File: config.mk
export PLATFORM = asap7
export DESIGN_NAME = clk_div_multi
export DESIGN_NICKNAME = d
export VERILOG_FILES = /design/src/rtl/clk_div_pkg.sv /design/src/rtl/clk_div_ch.sv /design/src/rtl/clk_div_multi.sv
export SDC_FILE = /design/constraint.sdc
export NUM_CORES = 1
export LEC_CHECK = 0
export BUFFER_PORTS_ARGS = -buffer_cell BUFx3_ASAP7_75t_R
export CELL_PAD_IN_SITES_DETAIL_PLACEMENT = 0
export CELL_PAD_IN_SITES_GLOBAL_PLACEMENT = 2
export CORE_MARGIN = 1
export CORE_UTILIZATION = 45
export CORNER = WC
export DETAILED_ROUTE_END_ITERATION = 8
export PLACE_DENSITY_LB_ADDON = 0.1
export RECOVER_POWER = 50
export SETUP_SLACK_MARGIN = 30.0
export SYNTH_ARGS = -nofsm -noshare
export SYNTH_HDL_FRONTEND = slang
export SYNTH_SLANG_ARGS = --single-unit
export TNS_END_PERCENT = 5
File: constraint.sdc
# times in ps, capacitances in fF
create_clock -name clk -period 750 [get_ports clk]
set_input_delay 225 -clock clk [delete_from_list [all_inputs] [get_ports clk]]
set_output_delay 225 -clock clk [all_outputs]
set_load 2 [all_outputs]
File: src/rtl/clk_div_pkg.sv
// clk_div_pkg: shared defaults and channel-index width helper for clk_div_multi
package clk_div_pkg;
    localparam int DIV_WIDTH_DEF   = 26;
    localparam int NCH_DEF         = 4;
    localparam int DEFAULT_DIV_DEF = 2000000;
    function automatic int ch_w(input int n);
        return (n > 1) ? $clog2(n) : 1;
    endfunction
endpackage

File: src/rtl/clk_div_ch.sv
// clk_div_ch: one divider channel with shadowed divisor applied at half-period boundaries
module clk_div_ch import clk_div_pkg::*; #(
    parameter int WIDTH       = DIV_WIDTH_DEF,
    parameter int DEFAULT_DIV = DEFAULT_DIV_DEF
) (
    input  logic             clk,
    input  logic             rst_n,
    input  logic             en,
    input  logic             sync_clr,
    input  logic             wr,
    input  logic [WIDTH-1:0] wdata,
    output logic             clk_out,
    output logic             tick,
    output logic             pending
);
    logic [WIDTH-1:0] cnt, act_div, shd_div;
    logic bnd, hold, apply;
    always_comb begin
        bnd   = en && (cnt >= act_div);
        hold  = sync_clr || !en;
        apply = hold || bnd;
    end
    // a write landing on a boundary stays pending: pending is sampled before wr sets it
    always_ff @(posedge clk or negedge rst_n) begin
        if (!rst_n) begin
            cnt     <= '0;
            act_div <= WIDTH'(DEFAULT_DIV);
            shd_div <= WIDTH'(DEFAULT_DIV);
            pending <= 1'b0;
            clk_out <= 1'b0;
            tick    <= 1'b0;
        end else begin
            cnt     <= apply ? '0 : cnt + 1'b1;
            clk_out <= hold ? 1'b0 : clk_out ^ bnd;
            tick    <= !hold && bnd && !clk_out;
            if (apply && pending) act_div <= shd_div;
            if (wr) shd_div <= wdata;
            pending <= wr || (pending && !apply);
        end
    end
endmodule

File: src/rtl/clk_div_multi.sv
// clk_div_multi: NCH independent clock dividers sharing one clock, config port and sync clear
module clk_div_multi import clk_div_pkg::*; #(
    parameter int WIDTH       = DIV_WIDTH_DEF,
    parameter int NCH         = NCH_DEF,
    parameter int DEFAULT_DIV = DEFAULT_DIV_DEF
) (
    input  logic                    clk,
    input  logic                    rst_n,
    input  logic [NCH-1:0]          en,
    input  logic                    sync_clr,
    input  logic                    cfg_wr,
    input  logic [ch_w(NCH)-1:0]    cfg_ch,
    input  logic [WIDTH-1:0]        cfg_div,
    output logic [NCH-1:0]          clk_out,
    output logic [NCH-1:0]          tick,
    output logic [NCH-1:0]          cfg_pending
);
    localparam int CW = ch_w(NCH);
    for (genvar g = 0; g < NCH; g++) begin : g_ch
        clk_div_ch #(.WIDTH(WIDTH), .DEFAULT_DIV(DEFAULT_DIV)) u_ch (
            .clk     (clk),
            .rst_n   (rst_n),
            .en      (en[g]),
            .sync_clr(sync_clr),
            .wr      (cfg_wr && (cfg_ch == CW'(g))),
            .wdata   (cfg_div),
            .clk_out (clk_out[g]),
            .tick    (tick[g]),
            .pending (cfg_pending[g])
        );
    end
endmodule

==> flow_summary_export.csv, run 1 <==
group,metric,value,unit
finish,multiInputGateArea,111,um^2
sta,fin_tns_setup,0,ps
worst_setup_path,cp-end-kind,"flip-flop",
status,violations,"max-slew violations",
sta,fmax,1.43,GHz
pwr,swShare,30.6,%
sta,clock_skew,13.7,ps
finish,layout-drive-gt1-share,23.2,%
worst_setup_path,crit_path_frequent_cell,"OR5x2",
global_routing,overflow,0,
logic_synthesis,synth_area_leaders,"DFFASRHQNx1 49%, AOI22x1 5.2%, AND2x2 4.3%, NAND2x1 4.3%, AO21x1 4.0%",
logic_synthesis,ys_ff_latch,324,
route,ant_nets,0,
clock_tree,cts_tree,"built",
floorplanning,io_pins,48,
pwr,intPower,0.659,mW
finish,design_area,275,um^2
floorplanning,start_util,45.8,%
finish,finalNonFillerCells,2109,
status,outcome,"complete, but fails checks",
floorplanning,die_h,25.6,um
global_routing,grt_pass1_vias,14500,
floorplanning,core_area,545,um^2
clock_tree,clk_latency,135,ps
finish,nets,1960,
place,dp_hpwl,3.45,mm
route,drtIter0Drc,341,
global_routing,grt_max_degree,64,
route,avgRoutedWirePerCell,2.37,um
worst_setup_path,worstSetupPathType,"reg -> reg",
logic_synthesis,synthCells,1626,
sta,fin_crit_sh,93.3,%
sta,rsz0062_at_grt,"false",
floorplanning,die_area,653,um^2
logic_synthesis,synth_top_cell_by_area,"DFFASRHQNx1",
pwr,power_density,3470,nW/um^2
route,drc,0,
run,maxCapViolCount,0,
route,drt_first_pass_iters,4,
sta,finalSetupViolations,0,
logic_synthesis,synth_area,250,um^2
place,dp_cells,2073,
sta,timing_hold_violations_final,0,
logic_synthesis,ys_async_sr_fraction,100,%
pwr,power_leakage,2570,nW
pwr,peakVddDrop,0.00144,V
sta,drv_slew,127,
logic_synthesis,netlist.area_leader.share,49.2,%
sta,relSlewSlack,-40.0,%
clock_tree,clk_pin_slew,24,ps
logic_synthesis,yosysSeqAreaShare,49.2,%
finish,diodes,0,
worst_setup_path,crit_chain,"OR5x2, OR4x2, OR5x2, OR4x1, OR5x1, NAND2x1, OA211x2",
finish,fin_util,50.4,%
worst_setup_path,crit_arrival,800,ps
worst_setup_path,critPathMaxStageDelay,112,ps
floorplanning,die_w,25.6,um
pwr,seqPwrFrac,46.2,%
clock_tree,cts_hold_buf,0,
floorplanning,fp-row-count,86,
pwr,pwr-share-comb,20.2,%
worst_setup_path,slowest_stage,"DFFASRHQNx1",
route,finalWirelength,5.00,mm
sta,worst_slack,50.5,ps
logic_synthesis,yosysUniqueCellTypes,43,
place,place_area,267,um^2
route,vias,15900,
place,dpl_worst_slack,57.1,ps
sta,whs,83.4,ps
clock_tree,root_buffer,"BUFx8",
clock_tree,clockBufferDepth,3,
clock_tree,cts_made_buffers,21,
clock_tree,clock-sinks,324,
worst_hold_path,holdCritPathClass,"reg -> reg",
route,viasPerCell,7.53,
pwr,p_switching,0.292,mW
logic_synthesis,synth_top_flop_cell,"DFFASRHQNx1",
finish,area_delta_synth_final,10.0,%
logic_synthesis,syn_avg_cell_area,0.154,um^2
clock_tree,postCtsSetupRepairBufs,0,
sta,period_needed,700,ps
worst_setup_path,startpoint_type,"flip-flop",
worst_setup_path,cp_max_fo,10,
place,gp_congestion,0.561,
global_routing,grtUsageTotal,9.21,%
global_routing,grt_pass1_wl,7.79,mm
finish,regArea,123,um^2
pwr,power_frac_clock,33.5,%
place,io_buffers,47,
clock_tree,cts_resized,0,
clock_tree,cts_htree_levels,1,
pwr,power,0.953,mW
finish,fillers,2865,
logic_synthesis,yosys_warnings,1,
worst_setup_path,worstPathRequired,851,ps
sta,tightestPinTransition,448,ps
## worst max-delay path: cells and delay by family (launching register included)
family           cells  cell delay [ps]
AND/OR/NAND/NOR      6              510
flip-flops           1              112
AO/OA/AOI/OAI        1               42
## sequential cells by signal (all words and copies together) (netlist names)
register	flops
g_ch.u_ch.act_div	104
g_ch.u_ch.clk_out	4
g_ch.u_ch.cnt	104
g_ch.u_ch.pending	4
g_ch.u_ch.shd_div	104
g_ch.u_ch.tick	4
## power by group through the flow
| stage | logic (mW) | clock network, mW | registers, mW |
|---|---|---|---|
| floorplan | 0.173 | 0 | 0.436 |
| global placement | 0.191 | 0 | 0.447 |
| detailed placement | 0.193 | 0 | 0.447 |
| CTS | 0.194 | 0.324 | 0.441 |
| global route | 0.205 | 0.336 | 0.445 |
| finish | 0.193 | 0.320 | 0.440 |
## layout make-up
cell class,count,share of cell area (%)
well taps,172,1.83
repair buffers,81,2.54
multi-input cells,1037,40.5
flip-flops and latches,324,44.7
clock buffers,31,2.85
inverters,135,2.15
tie cells,324,5.16
clock inverters,5,0.265
## worst paths after layout
path,endpoint,from,cells past startpoint,slack (ps)
setup / recovery,g_ch[0].u_ch.cnt[21]$_DFF_PN0_,g_ch[0].u_ch.cnt[2]$_DFF_PN0_,7,50
hold reg to reg,g_ch[0].u_ch.act_div[1]$_DFFE_PN0P_,g_ch[0].u_ch.act_div[1]$_DFFE_PN0P_,1,83
hold / removal,g_ch[0].u_ch.act_div[1]$_DFFE_PN0P_,g_ch[0].u_ch.act_div[1]$_DFFE_PN0P_,1,83
max in group asynchronous,g_ch[2].u_ch.act_div[7]$_DFFE_PN1P_,rst_n,2,82
setup reg to reg,g_ch[0].u_ch.cnt[21]$_DFF_PN0_,g_ch[0].u_ch.cnt[2]$_DFF_PN0_,7,50
min in group asynchronous,g_ch[0].u_ch.cnt[18]$_DFF_PN0_,rst_n,1,189
## per-layer routing
| layer | global-route usage (%) | wire length (um) |
|---|---|---|
| M2 | 22.6 | 2040 |
| M3 | 19.6 | 2560 |
| M4 | 1.30 | 297 |
| M5 | 1.33 | 92 |
| M6 | 0 | 0 |
| M7 | 0 | 0 |
## layout by cell type (no fill, tap or decap), types with 16 or more instances in the layout
| cell | count |
|---|---|
| AND2x2 | 124 |
| AO22x1 | 25 |
| OA211x2 | 42 |
| OR4x1 | 16 |
| NAND2x1 | 124 |
| OAI21x1 | 28 |
| AND3x1 | 83 |
| OR5x1 | 36 |
| XOR2x2 | 20 |
| AOI22x1 | 89 |
| TIEHIx1 | 324 |
| AO21x1 | 114 |
| INVx1 | 134 |
| DFFASRHQNx1 | 324 |
| OR3x1 | 41 |
| BUFx16f | 18 |
| BUFx3 | 52 |
| OR2x2 | 30 |
| NOR2x1 | 110 |
| BUFx2 | 27 |
| XNOR2x2 | 52 |
| OA21x2 | 17 |
## cell families after synthesis
group	after synthesis	synth area share, %
xor+xnor	73	4.70
fa+ha+maj	11	0.578
other cells	1	0.0175
compound gates	368	18.0
simple gates	585	21.3
buf+inv	264	6.24
flops	324	49.2
## Yosys cell counts, types with 3 or more instances
cell type	count
NAND2x1	124
OR2x2	30
MAJx2	11
AO31x2	4
OAI22x1	9
AOI21x1	4
OR4x2	3
OA221x2	5
OA22x2	9
AO21x1	114
OAI21x1	28
AOI22x1	89
BUFx6f	3
OA211x2	42
AND5x1	4
AND2x2	124
XOR2x2	20
AO222x2	4
AND4x1	9
OR3x1	41
AO32x1	3
AND3x1	83
BUFx2	125
AO22x1	25
NOR2x1	110
OR5x1	36
INVx1	135
XNOR2x2	52
OA21x2	17
AO221x1	5
OA222x2	5
DFFASRHQNx1	324
OR4x1	16
(Power assumes the default switching activity.)
==> inputs of run 2 (changes only) <==
--- a/config.mk
+++ b/config.mk
@@ -5,13 +5,13 @@
 export SDC_FILE = /design/constraint.sdc
 export NUM_CORES = 1
 export LEC_CHECK = 0
-export BUFFER_PORTS_ARGS = -buffer_cell BUFx3_ASAP7_75t_R
 export CELL_PAD_IN_SITES_DETAIL_PLACEMENT = 0
 export CELL_PAD_IN_SITES_GLOBAL_PLACEMENT = 2
 export CORE_MARGIN = 1
 export CORE_UTILIZATION = 45
 export CORNER = WC
 export DETAILED_ROUTE_END_ITERATION = 8
+export DONT_BUFFER_PORTS = 1
 export PLACE_DENSITY_LB_ADDON = 0.1
 export RECOVER_POWER = 50
 export SETUP_SLACK_MARGIN = 30.0
==> run 2 against run 1 <==
Against the previous run: the run still ends with max-slew violations unresolved; worst hold slack worse by 24 ps; sequential share of layout area rose by 0.73 points; total power shrank 1.9%; fmax fell by 0.11%; register-to-register slack about the same; final area is 1.6% lower; global-route usage is essentially flat; critical endpoint unchanged.
==> flow_summary_export.csv, run 2 (same netlist as run 1, synthesis figures left out) <==
group,metric,value,unit
clock_tree,clockBufferDepth,3,
route,wl_m3,2.50,mm
global_routing,grt_pass1_vias,14100,
run,maxCapViolCount,0,
sta,relSlewSlack,-14.5,%
worst_setup_path,slowest_stage,"DFFASRHQNx1",
clock_tree,clk_pin_slew,25,ps
worst_setup_path,reg2reg_slack,50,ps
place,dp_hpwl,3.35,mm
worst_setup_path,worstSetupPathType,"reg -> reg",
floorplanning,io_pins,48,
route,wl_m2,2.00,mm
sta,tightestPinTransition,366,ps
status,outcome,"complete, but fails checks",
clock_tree,cts_resized,0,
global_routing,grt_max_degree,192,
clock_tree,cts_hold_buf,0,
global_routing,grt_pass1_wl,7.71,mm
pwr,swShare,30.0,%
pwr,power_frac_clock,32.9,%
worst_hold_path,holdCritPathClass,"in -> async",
global_routing,overflow,0,
sta,fin_crit_sh,93.4,%
worst_setup_path,startpoint_type,"flip-flop",
sta,whs,59.9,ps
floorplanning,die_h,25.6,um
floorplanning,die_w,25.6,um
route,vias,15500,
worst_setup_path,cp-end-kind,"flip-flop",
worst_setup_path,crit_chain,"OR5x2, OR4x2, OR5x2, OR4x1, OR5x1, NAND2x1, OA211x2",
pwr,power_density,3460,nW/um^2
route,viasPerCell,7.54,
route,wl_m4,373,um
clock_tree,postCtsSetupRepairBufs,0,
sta,finalSetupViolations,0,
floorplanning,core_area,545,um^2
finish,fillers,2842,
finish,area_delta_synth_final,8.26,%
worst_setup_path,worstReg2RegStart,"g_ch[0].u_ch.cnt[2]$_DFF_PN0_",
route,drc,0,
place,gp_congestion,0.561,
finish,diodes,0,
floorplanning,die_area,653,um^2
worst_setup_path,rr_endpoint,"g_ch[0].u_ch.cnt[21]$_DFF_PN0_",
place,dp_cells,2019,
place,io_buffers,0,
route,avgRoutedWirePerCell,2.43,um
finish,nets,1905,
worst_setup_path,cp_num_buf_inv,0,
clock_tree,clk_latency,131,ps
route,finalWirelength,4.98,mm
clock_tree,root_buffer,"BUFx8",
pwr,power_leakage,2490,nW
worst_setup_path,reg2reg_depth,7,
pwr,pwr-share-comb,19.9,%
sta,drv_slew,159,
finish,layout-drive-gt1-share,20.9,%
sta,rsz0062_at_grt,"false",
clock_tree,cts_made_buffers,20,
worst_setup_path,crit_family,"simple AND/OR/NAND/NOR gates",
clock_tree,clock-sinks,324,
finish,layout_common_cells,"324 x DFFASRHQNx1, 324 x TIEHIx1, 134 x INVx1, 124 x AND2x2, 124 x NAND2x1",
finish,reg_top3,"g_ch.u_ch.act_div: 104 flops, g_ch.u_ch.cnt: 104 flops, g_ch.u_ch.shd_div: 104 flops",
pwr,seqPwrFrac,47.2,%
sta,fmax,1.43,GHz
route,drt_first_pass_iters,4,
clock_tree,cts_htree_levels,1,
sta,timing_hold_violations_final,0,
global_routing,grtUsageTotal,9.18,%
floorplanning,start_util,45.8,%
worst_setup_path,cp_max_fo,10,
worst_setup_path,crit_arrival,797,ps
route,ant_nets,0,
sta,fin_tns_setup,0,ps
place,place_area,262,um^2
finish,finalNonFillerCells,2053,
floorplanning,fp-row-count,86,
worst_setup_path,crit_path_frequent_cell,"OR5x2",
finish,regArea,123,um^2
pwr,intPower,0.652,mW
route,drtIter0Drc,523,
sta,clock_skew,12.7,ps
finish,design_area,270,um^2
sta,period_needed,700,ps
pwr,power,0.934,mW
finish,multiInputGateArea,111,um^2
worst_setup_path,worstPathRequired,847,ps
pwr,p_switching,0.280,mW
status,violations,"max-slew violations",
pwr,peakVddDrop,0.00152,V
worst_setup_path,critPathMaxStageDelay,113,ps
clock_tree,cts_tree,"built",
-- run 2: changes by cell type in the layout (fill, tap and decap cells not counted), sizes merged --
cell,previous run,this run
CKINVDC,1,0
BUF,112,60
INV,139,136
-- run 2: power by group through the flow --
stage / registers (mW) / clock network (mW) / logic [mW]
2_1_floorplan: 0.436 / 0 / 0.173
3_3_place_gp: 0.447 / 0 / 0.183
5_1_grt: 0.446 / 0.324 / 0.198
4_1_cts: 0.442 / 0.312 / 0.186
6_report: 0.441 / 0.307 / 0.186
3_5_place_dp: 0.448 / 0 / 0.185
-- run 2: worst max-delay path by stage --
stage | endpoint | depth (start not counted) | startpoint | slack (ps)
5_1_grt | g_ch[0].u_ch.cnt[21]$_DFF_PN0_ | 7 | g_ch[0].u_ch.cnt[2]$_DFF_PN0_ | 36
4_1_cts | g_ch[0].u_ch.cnt[21]$_DFF_PN0_ | 7 | g_ch[0].u_ch.cnt[2]$_DFF_PN0_ | 53
2_1_floorplan | g_ch[0].u_ch.cnt[21]$_DFF_PN0_ | 10 | g_ch[0].u_ch.cnt[1]$_DFF_PN0_ | 45
3_5_place_dp | g_ch[0].u_ch.cnt[21]$_DFF_PN0_ | 7 | g_ch[0].u_ch.cnt[2]$_DFF_PN0_ | 58
6_report | g_ch[0].u_ch.cnt[21]$_DFF_PN0_ | 7 | g_ch[0].u_ch.cnt[2]$_DFF_PN0_ | 50
3_3_place_gp | g_ch[0].u_ch.cnt[21]$_DFF_PN0_ | 7 | g_ch[0].u_ch.cnt[2]$_DFF_PN0_ | 58
-- run 2: through the flow --
| stage | worst slack (ps) | util (%) |
|---|---|---|
| after floorplan | 45.4 | - |
| after global placement | 58.1 | 48.1 |
| after detailed placement | 57.6 | 48.1 |
| after CTS | 53.4 | 49.6 |
| after global routing | 36.1 | 49.6 |
| final | 49.7 | 49.6 |
-- run 2: layout make-up --
class                      instances  share of cell area [%]
multi-input combinational       1037                    41.2
tap                              172                    1.86
timing repair buffer              27                    1.18
inverter                         135                    2.19
clock inverter                     1                  0.0324
tie                              324                    5.24
clock buffer                      33                    2.90
sequential                       324                    45.4
-- run 2: worst register-to-register path, delay by kind of cell, from the launching register on --
family / cells / stage delay, ps
and+or+nand+nor: 6 / 512
DFF: 1 / 113
AOI/OAI and AO/OA: 1 / 42
-- run 2: per-layer routing --
| metal | global-route usage, % | share of wire, % | vias to the layer above |
|---|---|---|---|
| M7 | 0.0258 | 0 | - |
| M6 | 0 | 0 | 0 |
| M5 | 1.67 | 2.3 | 0 |
| M4 | 1.98 | 7.5 | 61 |
| M3 | 18.8 | 50 | 597 |
| M2 | 22.4 | 40 | 9106 |
| M1 | - | - | 5706 |
==> inputs of run 3 (changes only) <==
--- a/config.mk
+++ b/config.mk
@@ -6,9 +6,10 @@
 export NUM_CORES = 1
 export LEC_CHECK = 0
 export CELL_PAD_IN_SITES_DETAIL_PLACEMENT = 0
-export CELL_PAD_IN_SITES_GLOBAL_PLACEMENT = 2
+export CELL_PAD_IN_SITES_GLOBAL_PLACEMENT = 1
+export CORE_ASPECT_RATIO = 0.7
 export CORE_MARGIN = 1
-export CORE_UTILIZATION = 45
+export CORE_UTILIZATION = 53
 export CORNER = WC
 export DETAILED_ROUTE_END_ITERATION = 8
 export DONT_BUFFER_PORTS = 1
==> run 3 against run 2 <==
Against the previous run: via count is 2.4% higher; sequential share of layout area increased by 0.13 points; cell count is 0.24% lower; sequential power about the same; register-to-register slack about the same; clock skew up 3.9 ps; clock power is 6% lower; die area decreased by 14%; core utilization up 8.9 points; global-route usage up 0.91 points; fmax is 2.4% lower; worst setup slack got worse by 17 ps; the flow finishes with violations (max-capacitance violations, max-slew violations); largest power group unchanged.
==> flow_summary_export.csv, run 3 (same netlist as run 1, synthesis figures left out) <==
group,metric,value,unit
finish,diodes,0,
status,violations,"max-capacitance violations, max-slew violations",
pwr,intPower,0.630,mW
sta,tightestPinTransition,733,ps
route,drt_first_pass_iters,4,
worst_setup_path,rr_endpoint,"g_ch[0].u_ch.cnt[21]$_DFF_PN0_",
worst_setup_path,cp-end-kind,"async pin",
clock_tree,postCtsSetupRepairBufs,0,
floorplanning,start_util,54.2,%
pwr,seqPwrFrac,48.3,%
worst_setup_path,reg2reg_slack,49,ps
clock_tree,clk_pin_slew,26,ps
pwr,power_density,3400,nW/um^2
sta,period_needed,718,ps
global_routing,grt_pass1_wl,7.49,mm
clock_tree,cts_made_buffers,19,
place,io_buffers,0,
pwr,pwr-share-comb,20.2,%
worst_setup_path,worstReg2RegStart,"g_ch[0].u_ch.cnt[2]$_DFF_PN0_",
finish,area_delta_synth_final,7.96,%
sta,clock_skew,16.6,ps
route,drc,0,
sta,relSlewSlack,-129,%
worst_setup_path,worstPathRequired,751,ps
pwr,power_leakage,2470,nW
finish,fin_util,58.5,%
clock_tree,cts_resized,0,
route,finalWirelength,4.80,mm
place,dpl_worst_slack,54.4,ps
clock_tree,clockBufferDepth,3,
floorplanning,core_area,461,um^2
status,outcome,"complete, but fails checks",
floorplanning,io_pins,48,
worst_setup_path,crit_chain,"BUFx24, BUFx3",
global_routing,grtUsageTotal,10.1,%
worst_setup_path,crit_arrival,719,ps
pwr,power,0.916,mW
clock_tree,clk_latency,133,ps
worst_hold_path,holdCritPathClass,"in -> async",
sta,finalSetupViolations,0,
floorplanning,die_h,20.2,um
floorplanning,die_area,563,um^2
sta,fin_crit_sh,95.7,%
global_routing,overflow,0,
worst_setup_path,critPathMaxStageDelay,321,ps
route,vias,15800,
route,wl_m4,419,um
pwr,power_frac_clock,31.5,%
place,dp_cells,2017,
worst_setup_path,slowest_stage,"BUFx3",
pwr,swShare,30.9,%
route,wl_m2,2.03,mm
worst_setup_path,worstSetupPathType,"in -> async",
route,top_layer,"M5",
worst_setup_path,reg2reg_depth,7,
sta,fin_tns_setup,0,ps
worst_setup_path,crit_start,"rst_n",
global_routing,grt_pass1_vias,13700,
sta,timing_hold_violations_final,0,
floorplanning,fp-row-count,66,
global_routing,grt_max_degree,176,
worst_setup_path,endpoint,"g_ch[3].u_ch.act_div[10]$_DFFE_PN1P_",
run,maxCapViolCount,1,
place,dp_hpwl,3.28,mm
finish,nets,1908,
clock_tree,cts_hold_buf,0,
sta,worst_slack,32.4,ps
worst_setup_path,startpoint_type,"input pin",
sta,fmax,1.39,GHz
place,gp_congestion,0.561,
worst_setup_path,cp_max_fo,175,
pwr,p_switching,0.283,mW
route,viasPerCell,7.74,
floorplanning,die_w,27.9,um
clock_tree,cts_htree_levels,1,
finish,layout-drive-gt1-share,21.0,%
route,drtIter0Drc,413,
finish,layout_common_cells,"324 x DFFASRHQNx1, 324 x TIEHIx1, 134 x INVx1, 124 x AND2x2, 124 x NAND2x1",
worst_setup_path,crit_cells,2,
route,wl_m3,2.22,mm
sta,drv_slew,203,
pwr,peakVddDrop,0.00242,V
finish,reg_top3,"g_ch.u_ch.act_div: 104 flops, g_ch.u_ch.cnt: 104 flops, g_ch.u_ch.shd_div: 104 flops",
clock_tree,cts_tree,"built",
finish,finalNonFillerCells,2048,
route,ant_nets,0,
worst_setup_path,crit_family,"buffers and inverters",
route,avgRoutedWirePerCell,2.34,um
worst_setup_path,cp_num_buf_inv,2,
sta,rsz0062_at_grt,"false",
clock_tree,clock-sinks,324,
clock_tree,root_buffer,"BUFx8",
-- run 3: layer usage --
metal,global-route usage [%],up-vias
M1,-,5710
M2,27.4,9234
M3,18.7,817
M4,1.92,81
M5,1.90,0
M6,0,0
M7,0,-
-- run 3: area by class of cell --
cell class | count | area [um^2]
clock buffers | 24 | 6.52
clock inverters | 7 | 0.919
fillers | 2429 | 191
inverters | 135 | 5.92
multi-input cells | 1037 | 111
flip-flops and latches | 324 | 123
well taps | 166 | 4.84
tie cells | 324 | 14.2
repair buffers | 31 | 3.11
-- run 3: through the flow --
step | hold slack [ps] | cell area [um^2]
after global routing | 44.7 | 270
final | 53.7 | 270
after floorplan | 80.2 | 264
after CTS | 53.1 | 270
after global placement | 83.0 | 262
after detailed placement | 84.4 | 262
-- run 3: power by group through the flow --
stage	clock network [mW]	registers (mW)	logic, mW
floorplan	0	0.436	0.173
global placement	0	0.446	0.182
detailed placement	0	0.447	0.185
CTS	0.292	0.441	0.185
global route	0.303	0.446	0.196
finish	0.288	0.442	0.185
-- run 3: worst min-delay path by stage --
stage	slack (ps)	depth (start not counted)	start	to
3_5_place_dp	84	1	g_ch[0].u_ch.act_div[0]$_DFFE_PN0P_	g_ch[0].u_ch.act_div[0]$_DFFE_PN0P_
5_1_grt	45	0	rst_n	g_ch[0].u_ch.clk_out$_DFF_PN0_
3_3_place_gp	83	1	g_ch[2].u_ch.act_div[3]$_DFFE_PN0P_	g_ch[2].u_ch.act_div[3]$_DFFE_PN0P_
2_1_floorplan	80	1	g_ch[2].u_ch.act_div[7]$_DFFE_PN1P_	g_ch[2].u_ch.act_div[7]$_DFFE_PN1P_
6_report	54	0	rst_n	g_ch[0].u_ch.clk_out$_DFF_PN0_
4_1_cts	53	0	rst_n	g_ch[0].u_ch.tick$_DFF_PN0_
